### config.mk
export PLATFORM = asap7
export DESIGN_NAME = mem_stage
export DESIGN_NICKNAME = d
export VERILOG_FILES = /design/src/rtl/mips_pkg.sv /design/src/rtl/data_mem.sv /design/src/rtl/mem_stage.sv
export SDC_FILE = /design/constraint.sdc
export NUM_CORES = 2
export LEC_CHECK = 0
export BUFFER_PORTS_ARGS = -buffer_cell BUFx2_ASAP7_75t_R
export CORE_MARGIN = 2.5
export CORE_UTILIZATION = 63
export CORNER = BC
export CTS_CLUSTER_DIAMETER = 10
export DETAILED_ROUTE_END_ITERATION = 8
export GPL_ROUTABILITY_DRIVEN = 1
export GPL_TIMING_DRIVEN = 0
export HOLD_SLACK_MARGIN = 12.0
export PLACE_DENSITY = 0.82
export SYNTH_ARGS = -nofsm -noshare
export SYNTH_HDL_FRONTEND = slang
export SYNTH_SLANG_ARGS = --single-unit
### constraint.sdc
# times in ps, capacitances in fF
create_clock -name clk -period 255 [get_ports clk]
set_input_delay 25.5 -clock clk [delete_from_list [all_inputs] [get_ports clk]]
set_output_delay 25.5 -clock clk [all_outputs]
set_load 1 [all_outputs]
### src/rtl/mips_pkg.sv
// Shared definitions for the MEM stage: write-back control bit positions,
// access FSM encoding and the legal range of the memory access latency.
package mips_pkg;

    localparam int WB_REGWRITE = 1;
    localparam int WB_MEMTOREG = 0;

    localparam int MEM_LAT_MIN = 1;
    localparam int MEM_LAT_MAX = 15;
    localparam int LAT_CNT_W   = 4;

    typedef enum logic {
        IDLE = 1'b0,
        BUSY = 1'b1
    } mem_state_t;

endpackage

### src/rtl/data_mem.sv
// Word-addressed data memory: combinational read, synchronous write.
// Deliberately unreset so contents survive a pipeline reset.
module data_mem #(
    parameter int DATA_W = 32,
    parameter int ADDR_W = 6
) (
    input  logic              clk,
    input  logic              we,
    input  logic [ADDR_W-1:0] addr,
    input  logic [DATA_W-1:0] wdata,
    output logic [DATA_W-1:0] rdata
);

    logic [DATA_W-1:0] mem [2**ADDR_W];

    always_ff @(posedge clk) begin
        if (we) mem[addr] <= wdata;
    end

    assign rdata = mem[addr];

endmodule

### src/rtl/mem_stage.sv
// MEM pipeline stage: branch resolution, multi-cycle data memory access with
// upstream stall, and the MEM/WB pipeline register.
module mem_stage
    import mips_pkg::*;
#(
    parameter int DATA_W  = 32,
    parameter int ADDR_W  = 6,
    parameter int MEM_LAT = 2
) (
    input  logic              clk,
    input  logic              rst_n,
    input  logic [DATA_W-1:0] alu_res,
    input  logic [DATA_W-1:0] write_data,
    input  logic [6:0]        branch_addr,
    input  logic [4:0]        rd,
    input  logic [1:0]        wb,
    input  logic              mem_read,
    input  logic              mem_write,
    input  logic              branch,
    input  logic              bne,
    input  logic              zf,
    output logic              pc_src,
    output logic [6:0]        branch_target,
    output logic              stall,
    output logic [DATA_W-1:0] read_data_o,
    output logic [DATA_W-1:0] alu_res_o,
    output logic [4:0]        rd_o,
    output logic [1:0]        wb_o
);

    mem_state_t           state, state_n;
    logic [LAT_CNT_W-1:0] cnt, cnt_n;
    logic                 done;
    logic                 mem_op;
    logic [ADDR_W-1:0]    index;
    logic [DATA_W-1:0]    rdata;
    logic                 unused_addr;

    assign pc_src        = (branch & zf) | (bne & ~zf);
    assign branch_target = branch_addr;

    assign mem_op      = mem_read | mem_write;
    assign index       = alu_res[ADDR_W+1:2];
    assign unused_addr = ^{alu_res[DATA_W-1:ADDR_W+2], alu_res[1:0]};

    always_ff @(posedge clk or negedge rst_n) begin
        if (!rst_n) begin
            state <= IDLE;
            cnt   <= '0;
        end else begin
            state <= state_n;
            cnt   <= cnt_n;
        end
    end

    // done marks the completion cycle; gated by rst_n so a reset in the middle
    // of an access drops stall at once and discards the pending store.
    always_comb begin
        state_n = state;
        cnt_n   = cnt;
        stall   = 1'b0;
        done    = 1'b0;
        if (rst_n) begin
            case (state)
                IDLE: begin
                    if (mem_op) begin
                        if (MEM_LAT > 1) begin
                            stall   = 1'b1;
                            cnt_n   = LAT_CNT_W'(MEM_LAT - 1);
                            state_n = BUSY;
                        end else begin
                            done = 1'b1;
                        end
                    end
                end
                BUSY: begin
                    if (cnt > LAT_CNT_W'(1)) begin
                        stall = 1'b1;
                        cnt_n = cnt - LAT_CNT_W'(1);
                    end else begin
                        done    = 1'b1;
                        cnt_n   = '0;
                        state_n = IDLE;
                    end
                end
                default: state_n = IDLE;
            endcase
        end
    end

    data_mem #(
        .DATA_W (DATA_W),
        .ADDR_W (ADDR_W)
    ) u_mem (
        .clk   (clk),
        .we    (done & mem_write),
        .addr  (index),
        .wdata (write_data),
        .rdata (rdata)
    );

    // Stall cycles push a bubble; a store (even with mem_read set) returns no data.
    always_ff @(posedge clk or negedge rst_n) begin
        if (!rst_n) begin
            read_data_o <= '0;
            alu_res_o   <= '0;
            rd_o        <= '0;
            wb_o        <= '0;
        end else if (stall) begin
            read_data_o <= '0;
            alu_res_o   <= '0;
            rd_o        <= '0;
            wb_o        <= '0;
        end else begin
            read_data_o <= (done && mem_read && !mem_write) ? rdata : '0;
            alu_res_o   <= alu_res;
            rd_o        <= rd;
            wb_o        <= wb;
        end
    end

endmodule

==> flow_summary_export.csv <==
group,metric,value,unit
pwr,power_density,21900,nW/um2
worst_hold_path,hp-class,"in2reg",
final_layout,fin_nets,11000,
setup_path,path_cells,"AND2x4, AND5x2, BUFx6f, BUFx6f, AND3x2, BUFx6f, BUFx6f, NOR2x1, AO21x1",
drt,first_pass_iters,9,
run,maxCapViolations,0,
synth,synth-compound-area-share,0.273,
die,core_area,2170,um2
synth,ys_warn_count,1,
grt,grt_usage,0.308,
synth,ys_seq_area_frac,0.455,
timing,setup_tns,-26439,ps
synth,ys_types,47,
timing,finClkSkew,13.5,ps
drt,ant_nets,0,
setup_path,critPathKind,"reg2reg",
setup_path,crit_path_top_delay_cell,"AND5x2",
die,die_x,51.8,um
setup_path,crit_path_max_fanout,10,
die,rows,172,
synth,synth.cell_area,1380,um2
pwr,power,33.6,mW
synth,synth.most_common_cell,"DFFHQNx1",
status,violations,"negative setup slack",
synth,ys_seq_elements,2124,
clocking,clk_pin_slew,26,ps
synth,synth_comb_area_leader,"compound AO/OA/AOI/OAI gates",
synth,synth_cells,10000,
placed_design,placed_cell_area,1400,um2
setup_path,cp.arrival,374,ps
drt,drt-initial-drc-count,4877,
clocking,h-tree-depth,3,
placed_design,port_buffers,120,
drt,wl,73100,um
timing,fmax,3.51,GHz
synth,synth_xor_area_frac,0,
final_layout,area_growth,11.1,%
setup_path,r2r-start,"cnt[1]$_DFFE_PN0P_",
die,io_pins,165,
die,die_y,51.8,um
synth,synth_top_area_frac,0.434,
timing,finalMaxSlewViolations,0,
clocking,cts-buffers-inserted,108,
grt,grt_max_degree,78,
placed_design,dp_hpwl,48100,um
drt,via_count,127000,
timing,worst_pin_slew,167,ps
setup_path,worstSetupEndpoint,"u_mem.mem[12][13]$_DFFE_PP_",
drt,post_drt_wl_per_cell,6.41,um
clocking,clkLatencyLatePin,100,ps
grt,grt_pass1_vias,96400,
setup_path,cp-startpoint,"cnt[1]$_DFFE_PN0P_",
setup_path,required,344,ps
timing,layout_setup_ws,-29.9,ps
synth,async_flop_share,0.0358,
drt,routed_via_density,11.1,
clocking,cts_buffer_depth,3,
timing,min_period,285,ps
setup_path,critPathCaptureType,"flop",
synth,synth-adder-area-share,0,
synth,synth_area_leaders,"DFFHQNx1 (43%), AO21x1 (11%), NOR2x1 (9.0%)",
clocking,cts.sinks,2124,
setup_path,start_kind,"flop",
drt,drc,0,
setup_path,critPathBufInv,4,
setup_path,slowest_delay,46,ps
status,status,"finished with violations",
final_layout,drive_above_1_share,0.339,
placed_design,post-place-ws,-136,ps
timing,period_share,1.12,
placed_design,dp_cells,10700,
final_layout,fin_cells,11400,
setup_path,cp.depth,9,
die,initial_utilization,0.635,
grt,grt_pass1_wl,89400,um
placed_design,gp_congestion,0.832,
clocking,cts-root-buf,"BUFx16f",
setup_path,cp_top_family,"simple AND/OR/NAND/NOR gates",
setup_path,path_common_cell,"BUFx6f",
synth,ys.flop_type,"DFFHQNx1",
synth,avgSynthCellArea,0.137,um2
pwr,p_leak,1040,nW
die,dieArea,2680,um2
setup_path,reg2reg_slack,-30,ps
synth,synthSimpleGateAreaFrac,0.197,
final_layout,n_antenna_cell,0,
setup_path,worstRegToRegCells,9,
setup_path,r2r-end,"u_mem.mem[12][13]$_DFFE_PP_",
synth,synth_top_area_cell,"DFFHQNx1",
final_layout,final_area,1530,um2
timing,setup_viol,1969,
grt,grt_overflow,0,
synth,yosys-top-cells-count,"DFFHQNx1 (2,048), AO21x1 (1,709), NOR2x1 (1,421)",
timing,rsz0062_at_grt,"true",
timing,relSlewSlack,0.478,
timing,hold_viol_final,0,
clocking,cts_tree,"built",
pwr,ir_drop,10200,uV
final cells by class:
type,count,area [um2]
buffer,1038,106
timing repair buffer,668,54.7
multi-input combinational,6512,649
tap,431,12.6
clock inverter,41,6.18
fill,9870,638
sequential,2124,626
inverter,345,15.2
clock buffer,161,58.0
tie,76,3.32
worst min-delay path, delay by kind of cell:
family                 cells  cell delay, ps
AOI/OAI and AO/OA          1              23
buffers and inverters      5              80
report_power, final:
part,internal (mW),switching (mW)
clock,6.95,5.03
sequential,14.7,1.06
combinational,2.77,3.03
cell usage in the layout (no fill, tap or decap), drive strengths merged, types with 59 or more instances in the layout:
cell / n
AND2: 370
AND3: 148
AO21: 1709
AO221: 59
BUF: 1867
DFFASRHQN: 76
DFFHQN: 2048
INV: 377
NAND2: 856
NOR2: 1423
OA21: 690
OA211: 158
OA22: 182
OA222: 101
OAI21: 92
OAI22: 170
OR2: 72
OR3: 114
TIEHI: 76
worst min-delay path by stage:
| stage | endpoint | cells after the start | slack (ps) | from |
|---|---|---|---|---|
| global route | u_mem.mem[5][9]$_DFFE_PP_ | 6 | 25 | write_data[9] |
| floorplan | alu_res_o[0]$_DFF_PN0_ | 0 | 9 | rst_n |
| CTS | u_mem.mem[4][28]$_DFFE_PP_ | 7 | 12 | write_data[28] |
| global placement | u_mem.mem[5][7]$_DFFE_PP_ | 1 | 35 | u_mem.mem[5][7]$_DFFE_PP_ |
| detailed placement | u_mem.mem[5][7]$_DFFE_PP_ | 1 | 35 | u_mem.mem[5][7]$_DFFE_PP_ |
| finish | u_mem.mem[1][3]$_DFFE_PP_ | 6 | 21 | write_data[3] |
metrics by stage:
stage               hold slack, ps   util
global route                  25.3  0.706
detailed placement            35.2  0.646
floorplan                     8.60      -
global placement              35.0  0.646
CTS                           12.2  0.698
finish                        21.2  0.706
state kept, by name (all words and copies together) (netlist names):
register,count
cnt,4
wb_o,2
rd_o,5
read_data_o,32
alu_res_o,32
u_mem.mem,2048
state,1
layer usage:
metal  track usage  part of all wire  wire [um]
M7         0.00572            0.0060        437
M4           0.317              0.26      19300
M2           0.493              0.19      14200
M3           0.493              0.36      26500
M6          0.0280             0.033       2410
M5           0.238              0.14      10200
timing repair:
| action | in CTS | in global routing |
|---|---|---|
| hold buffers | 400 | 0 |
| setup buffers | 43 | 61 |
| endpoints found under the hold margin | 2000 | 0 |
| pin swaps | 5 | 6 |
| endpoints found under the setup margin | 2030 | 1639 |
| gates cloned | 19 | 25 |
kinds of logic (layout without fill, tap and decap cells):
group,count (synthesis),after routing
other cells,1,76
flops,2124,2124
buf+inv,1391,2253
compound gates,3454,3454
simple gates,3058,3058
No activity file was read; power rests on OpenSTA's default activity.
